`config.mk`:
```
export PLATFORM = ihp-sg13g2
export DESIGN_NAME = data_mem_lsu
export DESIGN_NICKNAME = d
export VERILOG_FILES = /design/src/rtl/data_mem_lsu.sv
export SDC_FILE = /design/constraint.sdc
export NUM_CORES = 1
export LEC_CHECK = 0
export BUFFER_PORTS_ARGS = -buffer_cell sg13g2_buf_4
export CAP_MARGIN = 20
export CELL_PAD_IN_SITES_DETAIL_PLACEMENT = 0
export CELL_PAD_IN_SITES_GLOBAL_PLACEMENT = 1
export CORE_UTILIZATION = 35
export DETAILED_ROUTE_END_ITERATION = 6
export PLACE_DENSITY_LB_ADDON = 0.1
export RECOVER_POWER = 50
export SLEW_MARGIN = 20
export SYNTH_ARGS = -nofsm -noshare
export SYNTH_HDL_FRONTEND = slang
export SYNTH_SLANG_ARGS = --single-unit
export TNS_END_PERCENT = 50
```
`constraint.sdc`:
```
create_clock -name CLK -period 1.7 [get_ports CLK]
set_input_delay 0.34 -clock CLK [delete_from_list [all_inputs] [get_ports CLK]]
set_output_delay 0.34 -clock CLK [all_outputs]
set_load 0.03 [all_outputs]
```
`src/rtl/data_mem_lsu.sv`:
```
// data_mem_lsu: load/store unit between the core and a word-organised data RAM.
// Byte/halfword/word RV32I accesses become word RAM accesses; sub-word stores
// use read-modify-write, loads are sign- or zero-extended. REQ/BUSY/DONE toward
// the core, all outputs decoded from registered state and request fields.
module data_mem_lsu #(
  parameter int RAM_AW  = 10,
  parameter bit SW_FAST = 1'b1
) (
  input  logic              CLK,
  input  logic              RESET_N,
  input  logic              REQ,
  input  logic              WE,
  input  logic [2:0]        FUNCT3,
  input  logic [31:0]       ADDR,
  input  logic [31:0]       WDATA,
  output logic              BUSY,
  output logic              DONE,
  output logic [31:0]       RDATA,
  output logic              FAULT,
  output logic              RAM_READ,
  output logic              RAM_WRITE,
  output logic [RAM_AW-1:0] RAM_ADDRESS,
  output logic [31:0]       RAM_DATA_IN,
  input  logic [31:0]       RAM_DATA_OUT
);

  typedef enum logic [1:0] {IDLE, RD, WR, RESP} state_t;

  state_t      state;
  logic        req_we_p0;
  logic [2:0]  req_f3_p0;
  logic [1:0]  req_lane_p0;
  logic [31:0] req_wdata_p0;

  // Address bits above the RAM window are deliberately ignored.
  logic unused_addr_hi;
  assign unused_addr_hi = ^ADDR[31:RAM_AW+2];

  // Illegal width code for the direction, or misaligned halfword/word.
  function automatic logic illegal_req(input logic we, input logic [2:0] f3,
                                       input logic [1:0] lane);
    logic bad;
    bad = 1'b1;
    case (f3)
      3'b000:  bad = 1'b0;
      3'b001:  bad = lane[0];
      3'b010:  bad = |lane;
      3'b100:  bad = we;
      3'b101:  bad = we | lane[0];
      default: bad = 1'b1;
    endcase
    return bad;
  endfunction

  // Select the addressed byte/half of a RAM word and extend it to 32 bits.
  function automatic logic [31:0] load_ext(input logic [2:0] f3, input logic [1:0] lane,
                                           input logic [31:0] w);
    logic signed [7:0]  b;
    logic signed [15:0] h;
    logic signed [31:0] s;
    logic [31:0]        r;
    b = w[{lane, 3'b000} +: 8];
    h = lane[1] ? w[31:16] : w[15:0];
    s = '0;
    r = w;
    case (f3)
      3'b000:  begin s = b; r = s; end
      3'b001:  begin s = h; r = s; end
      3'b100:  r = {24'h0, b};
      3'b101:  r = {16'h0, h};
      default: r = w;
    endcase
    return r;
  endfunction

  // Merge right-aligned store data into the old word (little-endian lanes).
  function automatic logic [31:0] store_merge(input logic [2:0] f3, input logic [1:0] lane,
                                              input logic [31:0] old, input logic [31:0] wd);
    logic [31:0] m;
    m = old;
    case (f3)
      3'b000:  m[{lane, 3'b000} +: 8] = wd[7:0];
      3'b001:  if (lane[1]) m[31:16] = wd[15:0];
               else         m[15:0]  = wd[15:0];
      default: m = wd;
    endcase
    return m;
  endfunction

  // Control strobes decode straight from the registered state.
  assign BUSY      = (state != IDLE);
  assign DONE      = (state == RESP);
  assign RAM_READ  = (state == RD);
  assign RAM_WRITE = (state == WR);

  // Access FSM: accept/latch, legality, RAM read, merge/write, response.
  always_ff @(posedge CLK or negedge RESET_N) begin
    if (!RESET_N) begin
      state        <= IDLE;
      req_we_p0    <= 1'b0;
      req_f3_p0    <= '0;
      req_lane_p0  <= '0;
      req_wdata_p0 <= '0;
      FAULT        <= 1'b0;
      RDATA        <= '0;
      RAM_ADDRESS  <= '0;
      RAM_DATA_IN  <= '0;
    end else begin
      case (state)
        IDLE: begin
          if (REQ) begin
            req_we_p0    <= WE;
            req_f3_p0    <= FUNCT3;
            req_lane_p0  <= ADDR[1:0];
            req_wdata_p0 <= WDATA;
            FAULT        <= illegal_req(WE, FUNCT3, ADDR[1:0]);
            if (illegal_req(WE, FUNCT3, ADDR[1:0])) begin
              state <= RESP;
            end else begin
              RAM_ADDRESS <= ADDR[RAM_AW+1:2];
              if (SW_FAST && WE && (FUNCT3 == 3'b010)) begin
                RAM_DATA_IN <= WDATA;
                state       <= WR;
              end else begin
                state <= RD;
              end
            end
          end
        end
        RD: begin
          if (req_we_p0) begin
            RAM_DATA_IN <= store_merge(req_f3_p0, req_lane_p0, RAM_DATA_OUT, req_wdata_p0);
            state       <= WR;
          end else begin
            RDATA <= load_ext(req_f3_p0, req_lane_p0, RAM_DATA_OUT);
            state <= RESP;
          end
        end
        WR:      state <= RESP;
        default: state <= IDLE;
      endcase
    end
  end

endmodule

```
# Word level (Yosys, flattened, before mapping)
# Index checks and enable logic that the tools add are counted.
# classes
addsub	1
multipliers	0
n_eq_ne	14
n_reduce_logical	11
n_div	0
bitwise_logic	3
shifts	3
order_cmp	0
n_mux	19
# ops
operator	n
32-bit 2-to-1 mux	4
32-bit one-hot mux with 2 select lines	2
32-bit one-hot mux with 4 select lines	1
16-bit 2-to-1 mux	3
32-bit bitwise mux	1
8-bit by 7-bit variable shift with 32-bit output (first input constant)	1
32-bit by 6-bit indexed part select with 8-bit output	1
8-bit by 7-bit indexed part select with 32-bit output	1
3-bit equality test (second input constant)	4
5-bit negator with 7-bit output	1
3-bit by 1-bit equality test with 1-bit output (second input constant)	2
3-bit zero test	2
2-bit 2-to-1 mux	3
2-bit != test (second input constant)	3
2-bit one-hot mux with 3 select lines	1
1-bit one-hot mux with 5 select lines	1
5-bit AND reduction	1
2-bit equality test (second input constant)	2
2-bit AND reduction	2
2-bit nonzero test	2
3-bit by 2-bit equality test with 1-bit output (second input constant)	1
1-bit 2-to-1 mux	3
3-bit AND reduction	1
2-bit by 1-bit equality test with 1-bit output (second input constant)	1
other kinds (6)	7
# word_totals
register_bits	115
mem_bits_ro	0
latchBits	0
n_memories	0
ramBits	0
out_inout_bits	79

# Logic depth before layout (Yosys ltp)
# Gate-level depths: netlist of run 1.
# depth
depth_word	7
ltp_mapped	9

# Worst setup path before layout of run 1
# OpenSTA, ideal clock, no wires.
# synth_timing
kind	input-to-reg
startpoint	input ADDR[0]
endpoint	register RAM_DATA_IN[12]
cell_stages	7
arrival_time_ns	1.119
path_buffers	2
path_slack_ns	0.464
required_time_ns	1.583
cell_sequence	a221oi_1 nor3_1 or4_1 buf_4 buf_8 a221oi_1 a21o_1
# synth_via
elab_chain_len	6
# synth_lines
item	line_no	rtl
from (decl)	14	input logic [31:0] ADDR,
1-bit OR or 2-bit OR reduction (tied branches)	49, 47	
1-bit one-hot mux with 5 select lines (*)	44	case (f3)
1-bit 2-to-1 mux (*)	111	if (REQ) begin
1-bit 2-to-1 mux (*)	109	case (state)
2-bit != test (no line) (*)	n/a	
5-bit AND reduction (no line) (*)	n/a	
to (signal assigned)	132	RAM_DATA_IN <= store_merge(req_f3_p0, req_lane_p0, RAM_DATA_OUT, req_wdata_p0);
to (decl)	23	output logic [31:0] RAM_DATA_IN,
# Every way passes the cells marked *; elsewhere a longest branch is shown, timed or not. The select of a mux whose other input is x is not followed.
# A chain may end at the register's enable or synchronous reset.

# Final worst setup path of run 1
# layout_timing
startpoint	register state[0]
endpoint	output RAM_READ
# layout_via
elab_chain_len	1
# layout_lines
item	line_no	rtl
from (decl)	29	state_t state;
from (signal assigned)	99	state <= IDLE;
from (signal assigned)	118	state <= RESP;
from (signal assigned)	123	state <= WR;
2-bit by 1-bit equality test with 1-bit output	93	assign RAM_READ = (state == RD);
to (decl)	20	output logic RAM_READ,
# Every way passes these cells.

==> results of run 1 <==
worst max-delay path, cell delays in order, from the launching register on:
cell and delay, ns:
dfrbpq_1 0.24, nand2b_1 0.14, inv_2 0.05, buf_1 0.20, buf_4 0.18
report_power, final:
part | switching (W) | internal, W | total [W]
sequential | 0.000596 | 0.00549 | 0.00609
clock | 0.00110 | 0.00281 | 0.00391
combinational | 0.00307 | 0.00222 | 0.00529
total | 0.00477 | 0.0105 | 0.0153
cell usage in the layout, fill, tap and decap left out, drive strengths merged:
cell type	n
nor3	7
or2	4
and2	15
nand3	19
inv	74
mux2	68
nand2	60
or4	1
a21o	25
nor2b	13
nand3b	6
or3	1
and3	1
mux4	1
dfrbpq	115
buf	311
o21ai	50
nand2b	7
a21oi	34
nor2	18
a221oi	34
nor4	2
a22oi	50
synthesized netlist by cell type (13+ instances only):
library cell    n  area share
buf_2          23       0.019
a21o_1         25       0.028
nor2_1         14      0.0091
and2_1         15       0.012
a22oi_1        50       0.048
a221oi_1       34       0.044
nand2_1        60       0.039
nor2b_1        13       0.011
a21oi_1        32       0.026
inv_1          60       0.029
nand3_1        19       0.015
buf_1          23       0.015
o21ai_1        50       0.040
dfrbpq_1      115        0.50
mux2_1         68        0.11
state kept, by name, summed over array words and instances, names as in the netlist:
name	flops
FAULT	1
req_wdata_p0	32
req_lane_p0	2
req_we_p0	1
req_f3_p0	3
RAM_ADDRESS	10
RAM_DATA_IN	32
state	2
RDATA	32
area by class of cell:
cell class              instances  area, µm²
fillers                      1845      16000
flip-flops and latches        115       5630
multi-input cells             416       4710
repair buffers                262       2820
clock buffers                  49       1500
inverters                      61        334
clock inverters                13       70.8
metrics by stage:
| step | std cells | hold WS (ns) | area [µm²] | util |
|---|---|---|---|---|
| after global placement | 854 | 0.274 | 13800 | 0.445 |
| after global routing | 916 | 0.130 | 15100 | 0.486 |
| final | 916 | 0.161 | 15100 | 0.486 |
| after floorplan | 646 | 0.263 | 11200 | - |
| after CTS | 916 | 0.133 | 15400 | 0.495 |
| after detailed placement | 854 | 0.278 | 13800 | 0.445 |
worst max-delay path by stage:
| stage | to | slack, ns | cells after the start |
|---|---|---|---|
| after floorplan | RAM_DATA_IN[12]$_DFFE_PN0P_ | 0.46 | 7 |
| after global placement | RAM_DATA_IN[8]$_DFFE_PN0P_ | 0.1 | 7 |
| after detailed placement | RAM_DATA_IN[8]$_DFFE_PN0P_ | 0.10 | 7 |
| after CTS | RAM_READ | 0.16 | 4 |
| after global routing | RAM_READ | 0.06 | 4 |
| final | RAM_READ | 0.19 | 4 |
cells by family (layout without fill, tap and decap cells):
group / Yosys count / count (layout) / share of synthesized area
flops: 115 / 115 / 0.502
buf+inv: 115 / 385 / 0.0769
mux: 69 / 69 / 0.113
simple gates: 154 / 154 / 0.118
compound gates: 193 / 193 / 0.190
metal layers:
metal	global-route usage	share of wire	up-vias
Metal5	0	0	-
Metal4	0.00289	0.038	0
Metal3	0.147	0.46	162
Metal2	0.213	0.50	2758
Metal1	-	-	2923
==> run summary, run 1 <==
Crit path DAT: 1.17 ns
Total grt overflow: 0
Initial Utilization: 0.361
Cts hold-fix bufs: 0
First-pass GRT wire length: 45.0 mm
Syn Nets: 749
Setup crit start kind: flip-flop
FF-to-FF path depth: 6
N_diodes: 0
Max Cap Viol: 0
Cell variety after synth: 30
CTS buffer count: 49
Metal3 routed WL: 14.1 mm
Max Fanout on Critical Path: 7
Critical Path End Type: output pin
Status: complete, but fails checks
Later-pin clock latency in the skew report: 0.37 ns
Hold EP: RDATA[17]$_DFFE_PN0P_
Worst rel slew slack: 0.795
Final Cycle Share: 0.891
Initial antenna violation count: 0
Core area: 31000 µm²
Pre-CTS WS: 0.103 ns
RSZ-0062 raised after global routing: no
Failing checks: max-fanout violations
Detail Placement HPWL: 24.6 mm
Largest net degree at the start of global routing: 17
WL per Instance: 33.4 µm
Share of layout cells above drive strength 1: 0.204
Drt drc: 0
Metal4 routed WL: 1.17 mm
Final WS setup: 0.186 ns
Top FF cell, synth: dfrbpq_1
CTS Sinks: 115
CTS tree: built
Critical Path Start: state[0]$_DFFE_PN0P_
Number of routed nets with antenna violations: 0
Maximum root-to-sink buffer count: 3
Boundary Pins: 182
Final total power: 0.0153 W
Final hold viol count: 0
Die area: 45800 µm²
Cells after Synth: 646
Worst R2R End: RAM_DATA_IN[9]$_DFFE_PN0P_
Clock skew: 0.00368 ns
H-tree depth: 5
Number of detailed-route iterations in the first pass: 5
DR vias: 5843
Crit Path Category: reg2out
Min-delay src: RAM_DATA_OUT[17]
Synth-to-Final Area Change: 34.5%
# Post-CTS Setup Buffers: 0
Maximum clock rate: 660 MHz
Worst-Margin Slew: 0.515 ns
Detailed Route Iter0 Violations: 381
Die Width: 214 µm
Crit path required time: 1.36 ns
Worst min-delay path category: in2reg
Nets: 1008
LEAKAGE: 1110 nW
Clock slew at reported path FFs: 0.02 ns
Vias in the first global route: 6119
P per Cell Area: 1010 nW/µm²
Final Routed Wirelength: 30.6 mm
CTS root buf: buf_8
Worst reg-to-reg setup slack: 0.21 ns
Setup TNS: 0 ns
Peak VDD IR: 10.8 mV
Post-synthesis instance area: 11200 µm²
Synth Register Bits: 115
Max-fanout violation count: 1
Yosys Warn Count: 1
R2r startpoint: req_lane_p0[0]$_DFFE_PN0P_
Number of I/O port buffers: 161
Vias per inst: 6.38
Routability congestion estimate: 0.543
Total GRT Usage: 0.0891
DRT Metal2 WL: 15.3 mm
Tap cells: 0
Post-CTS sizing: 0
Hold Path Depth: 3
Final Slew Violations: 0
Row cnt: 46
Avg Cell Area, Syn: 17.4 µm²
Post-route minimum period: 1.51 ns
Die H: 214 µm
Setup-failing EPs final: 0
Post-synthesis sequential area ratio: 0.502
Note: power is estimated with default switching activity, not from simulation.
==> run 2, diff against run 1 <==
Settings changed: CORE_UTILIZATION 35 to 45, CTS_CLUSTER_SIZE set to 8.
==> run 2 against run 1 <==
- the flow still finishes with violations (max-fanout violations)
- die area down 19%
- critical path depth up 4
- flip-flop and latch count unchanged
- non-clock buffer count down 1
- first-iteration DRC count down 7.6%
- cell area about the same
- routed wire length down 5.1%
- worst setup slack better by 0.064 ns
- highest routed layer unchanged
==> run summary, run 2 (synthesis results as in run 1) <==
Vias per inst: 6.41
Global Route Metal3 Usage: 0.170
Largest net degree at the start of global routing: 17
First-pass GRT wire length: 43.9 mm
Final Slew Violations: 0
Post-route minimum period: 1.45 ns
Crit path DAT: 1.70 ns
Max Cap Viol: 0
Die Width: 193 µm
H-tree depth: 5
Metal4 routed WL: 1.22 mm
Drt drc: 0
CTS tree: built
RSZ-0062 raised after global routing: no
Number of detailed-route iterations in the first pass: 4
Multi-input logic area: 4710 µm²
Max-fanout violation count: 1
Final Cycle Share: 0.853
Most common cell after layout, fill and taps aside: buf_1
Number of routed nets with antenna violations: 0
Maximum root-to-sink buffer count: 3
Synth-to-Final Area Change: 34.5%
Die area: 37200 µm²
Cts hold-fix bufs: 0
Final total power: 0.0153 W
Share of layout cells above drive strength 1: 0.207
Routability congestion estimate: 0.548
Failing checks: max-fanout violations
Vias in the first global route: 6101
Setup crit start kind: flip-flop
Post-CTS sizing: 0
Final Routed Wirelength: 29.0 mm
Maximum clock rate: 690 MHz
WL per Instance: 31.7 µm
Crit path required time: 1.95 ns
Max Fanout on Critical Path: 8
N_diodes: 0
LEAKAGE: 698 nW
Critical Path End Type: flip-flop
Top Registers: RAM_DATA_IN (32), RDATA (32), req_wdata_p0 (32)
Tap cells: 0
Total GRT Usage: 0.106
Status: complete, but fails checks
Die H: 193 µm
Worst min-delay path category: in2reg
Core area: 24400 µm²
Row cnt: 41
Sequential Area: 5630 µm²
Boundary Pins: 182
CTS buffer count: 49
Filler cell count in the final layout: 1283
CTS root buf: buf_8
Detailed Route Iter0 Violations: 352
Worst-Margin Slew: 0.287 ns
Final hold viol count: 0
DR vias: 5865
Setup TNS: 0 ns
Grt Metal2 use: 0.255
Worst rel slew slack: 0.886
GRT Max-Usage Layer: Metal2
Most frequent cells in the layout: 128 x buf_1, 125 x buf_4, 115 x dfrbpq_1, 73 x inv_1, 68 x mux2_1
Later-pin clock latency in the skew report: 0.38 ns
Clock slew at reported path FFs: 0.02 ns
Number of I/O port buffers: 161
Total grt overflow: 0
DRT Metal2 WL: 14.4 mm
Setup-failing EPs final: 0
Metal3 routed WL: 13.4 mm
Clock skew: 0.0266 ns
Initial Utilization: 0.460
Crit Path Category: reg2reg
Peak VDD IR: 19.0 mV
CTS Sinks: 115
Initial antenna violation count: 0
Nets: 1007
# Post-CTS Setup Buffers: 0
Detail Placement HPWL: 23.0 mm
GRT Metal4 Usage: 0.00599
P per Cell Area: 1010 nW/µm²
run 2: critical path, cell delays in order (launching register included):
cell and delay, ns:
dfrbpq_1 0.22, nand2b_1 0.16, buf_1 0.16, buf_1 0.18
buf_2 0.14, buf_1 0.16, a21oi_1 0.06, a221oi_1 0.19
a21oi_1 0.06
run 2: final timing paths:
kind	startpoint	end	slack [ns]	depth (start not counted)
min in group asynchronous	RESET_N	RAM_ADDRESS[6]$_DFFE_PN0P_	0.31	1
max in group asynchronous	RESET_N	RAM_DATA_IN[1]$_DFFE_PN0P_	0.85	3
setup / recovery	state[1]$_DFFE_PN0P_	RAM_DATA_IN[18]$_DFFE_PN0P_	0.25	8
setup reg to reg	state[1]$_DFFE_PN0P_	RAM_DATA_IN[18]$_DFFE_PN0P_	0.25	8
hold / removal	RAM_DATA_OUT[21]	RDATA[21]$_DFFE_PN0P_	0.15	3
hold reg to reg	RAM_DATA_IN[22]$_DFFE_PN0P_	RAM_DATA_IN[22]$_DFFE_PN0P_	0.29	2
run 2: final cells by class:
| type | count | share of cell area |
|---|---|---|
| clock inverters | 13 | 0.00469 |
| flip-flops and latches | 115 | 0.373 |
| repair buffers | 261 | 0.188 |
| multi-input cells | 416 | 0.312 |
| inverters | 61 | 0.0221 |
| clock buffers | 49 | 0.0997 |
run 2: stage by stage:
step / cells / instance area, µm² / utilization / hold slack (ns) / setup slack [ns]
CTS: 915 / 15400 / 0.629 / 0.127 / 0.251
floorplan: 646 / 11200 / - / 0.263 / 0.464
global placement: 853 / 13800 / 0.565 / 0.275 / 0.135
detailed placement: 853 / 13800 / 0.565 / 0.280 / 0.129
finish: 915 / 15100 / 0.618 / 0.147 / 0.250
global route: 915 / 15100 / 0.618 / 0.0833 / 0.152
run 2: per-layer routing:
layer,vias up,share of wire
Metal2,2759,0.50
Metal5,-,0
Metal1,2928,-
Metal3,178,0.46
Metal4,0,0.042
run 2: power by group:
| group | internal (W) | total [W] | switching (W) |
|---|---|---|---|
| logic | 0.00223 | 0.00532 | 0.00308 |
| clock network | 0.00281 | 0.00390 | 0.00109 |
| registers | 0.00549 | 0.00607 | 0.000581 |
| total | 0.0105 | 0.0153 | 0.00476 |
==> run 3, diff against run 2 <==
Settings changed: CELL_PAD_IN_SITES_DETAIL_PLACEMENT 0 to 1.
==> run 3 against run 2 <==
- the flow still finishes with violations (max-fanout violations)
- first-iteration DRC count increased by 3.1%
- maximum frequency decreased by 4.7%
- global-route usage increased by 1.0 points
- combinational power increased by 2%
- clock power about the same
- total power increased by 0.98%
- register-to-register slack got worse by 0.07 ns
- non-clock buffer count unchanged
- worst setup slack got worse by 0.071 ns
- sequential power about the same
- clock skew decreased by 0.022 ns
- critical endpoint unchanged
- largest power group unchanged
==> run summary, run 3 (synthesis results as in run 1) <==
Critical-path cell list: nand2b_1 > buf_1 > buf_1 > buf_2 > buf_1 > a21oi_1 > a221oi_1 > a21oi_1
Final total power: 0.0154 W
CP peak stage delay: 0.23 ns
Cts hold-fix bufs: 0
Final WS setup: 0.179 ns
Clock slew at reported path FFs: 0.03 ns
CTS tree: built
RSZ-0062 raised after global routing: no
Setup-failing EPs final: 0
R2r startpoint: state[1]$_DFFE_PN0P_
Nets: 1007
Worst-Margin Slew: 0.288 ns
Maximum clock rate: 657 MHz
Final hold viol count: 0
Routability congestion estimate: 0.548
CTS buffer count: 49
Critical Path End Type: flip-flop
Initial Utilization: 0.460
P per Cell Area: 1020 nW/µm²
Final Cycle Share: 0.895
Combinational share of power: 0.352
Clock skew: 0.00460 ns
Peak VDD IR: 18.1 mV
Max Fanout on Critical Path: 8
Clk network pwr share: 0.254
Crit path required time: 1.94 ns
WL per Instance: 34.5 µm
Setup crit start kind: flip-flop
Vias in the first global route: 6399
Crit Path Category: reg2reg
Fin Hold WS: 0.158 ns
Sequential share of power: 0.394
Worst reg-to-reg setup slack: 0.18 ns
Detail Placement HPWL: 24.8 mm
FF-to-FF path depth: 8
Drt drc: 0
Hold EP: RDATA[17]$_DFFE_PN0P_
N_diodes: 0
Post-CTS sizing: 0
Detailed Route Iter0 Violations: 363
Number of I/O port buffers: 161
Initial antenna violation count: 0
H-tree depth: 5
CP max stage cell: dfrbpq_1
Most common cell after layout, fill and taps aside: buf_1
Switching part of the total power: 0.318
Fin cells: 915
Share of layout cells above drive strength 1: 0.205
Later-pin clock latency in the skew report: 0.37 ns
LEAKAGE: 619 nW
Total GRT Usage: 0.116
Largest net degree at the start of global routing: 17
Number of detailed-route iterations in the first pass: 4
Row cnt: 41
Total grt overflow: 0
Die Width: 193 µm
Min-delay src: RAM_DATA_OUT[17]
Crit path DAT: 1.76 ns
Worst rel slew slack: 0.885
CTS Sinks: 115
Vias per inst: 6.59
Psw: 0.00491 W
Top Registers: RAM_DATA_IN (32), RDATA (32), req_wdata_p0 (32)
Int Power: 0.0105 W
Max Cap Viol: 0
Boundary Pins: 182
Die area: 37200 µm²
Number of routed nets with antenna violations: 0
Maximum root-to-sink buffer count: 3
Final Slew Violations: 0
Final Routed Wirelength: 31.6 mm
DR vias: 6031
Core area: 24400 µm²
Hold Path Depth: 3
Worst R2R End: RAM_DATA_IN[18]$_DFFE_PN0P_
CTS root buf: buf_8
Most frequent CP cell: buf_1
Die H: 193 µm
Most frequent cells in the layout: 129 x buf_1, 124 x buf_4, 115 x dfrbpq_1, 73 x inv_1, 68 x mux2_1
Pre-CTS WS: 0.0948 ns
Failing checks: max-fanout violations
Status: complete, but fails checks
Tap cells: 0
Synth-to-Final Area Change: 34.5%
Setup TNS: 0 ns
Max-fanout violation count: 1
Worst min-delay path category: in2reg
# Post-CTS Setup Buffers: 0
Post-route minimum period: 1.52 ns
Dpl cells: 853
First-pass GRT wire length: 48.1 mm
[run 3: metal layers]
metal,track usage,vias to the layer above,routed length (µm)
Metal1,-,2915,-
Metal5,0,-,55
Metal4,0.00240,5,1210
Metal2,0.296,2926,16500
Metal3,0.177,185,13800
[run 3: how the worst max path moves through the flow]
stage	startpoint	slack, ns	to
after floorplan	ADDR[0]	0.46	RAM_DATA_IN[12]$_DFFE_PN0P_
after global placement	ADDR[0]	0.14	RAM_DATA_IN[9]$_DFFE_PN0P_
after detailed placement	ADDR[0]	0.09	RAM_DATA_IN[14]$_DFFE_PN0P_
after CTS	state[0]$_DFFE_PN0P_	0.18	RDATA[19]$_DFFE_PN0P_
after global routing	state[0]$_DFFE_PN0P_	0.02	RDATA[21]$_DFFE_PN0P_
final	state[1]$_DFFE_PN0P_	0.18	RAM_DATA_IN[18]$_DFFE_PN0P_
[run 3: cell type report]
class / count / area [µm²]
fillers: 1530 / 9320
flip-flops and latches: 115 / 5630
multi-input cells: 416 / 4710
repair buffers: 261 / 2820
clock buffers: 49 / 1500
inverters: 61 / 334
clock inverters: 13 / 70.8
[run 3: stage by stage]
stage / utilization / area, µm²
after floorplan: - / 11200
after global placement: 0.565 / 13800
after detailed placement: 0.565 / 13800
after CTS: 0.629 / 15400
after global routing: 0.618 / 15100
final: 0.618 / 15100
[run 3: worst max-delay path, delay by kind of cell, from the launching register on]
family	cells	cell delay, ns
compound gates	3	0.32
flops	1	0.23
buf+inv	4	0.67
simple gates	1	0.16
[run 3: power by group through the flow]
stage          combinational (W)  sequential, W  clock (W)
2_1_floorplan            0.00284        0.00664          0
3_3_place_gp             0.00547        0.00609          0
3_5_place_dp             0.00564        0.00613          0
4_1_cts                  0.00569        0.00612    0.00394
5_1_grt                  0.00590        0.00621    0.00408
6_report                 0.00544        0.00609    0.00392
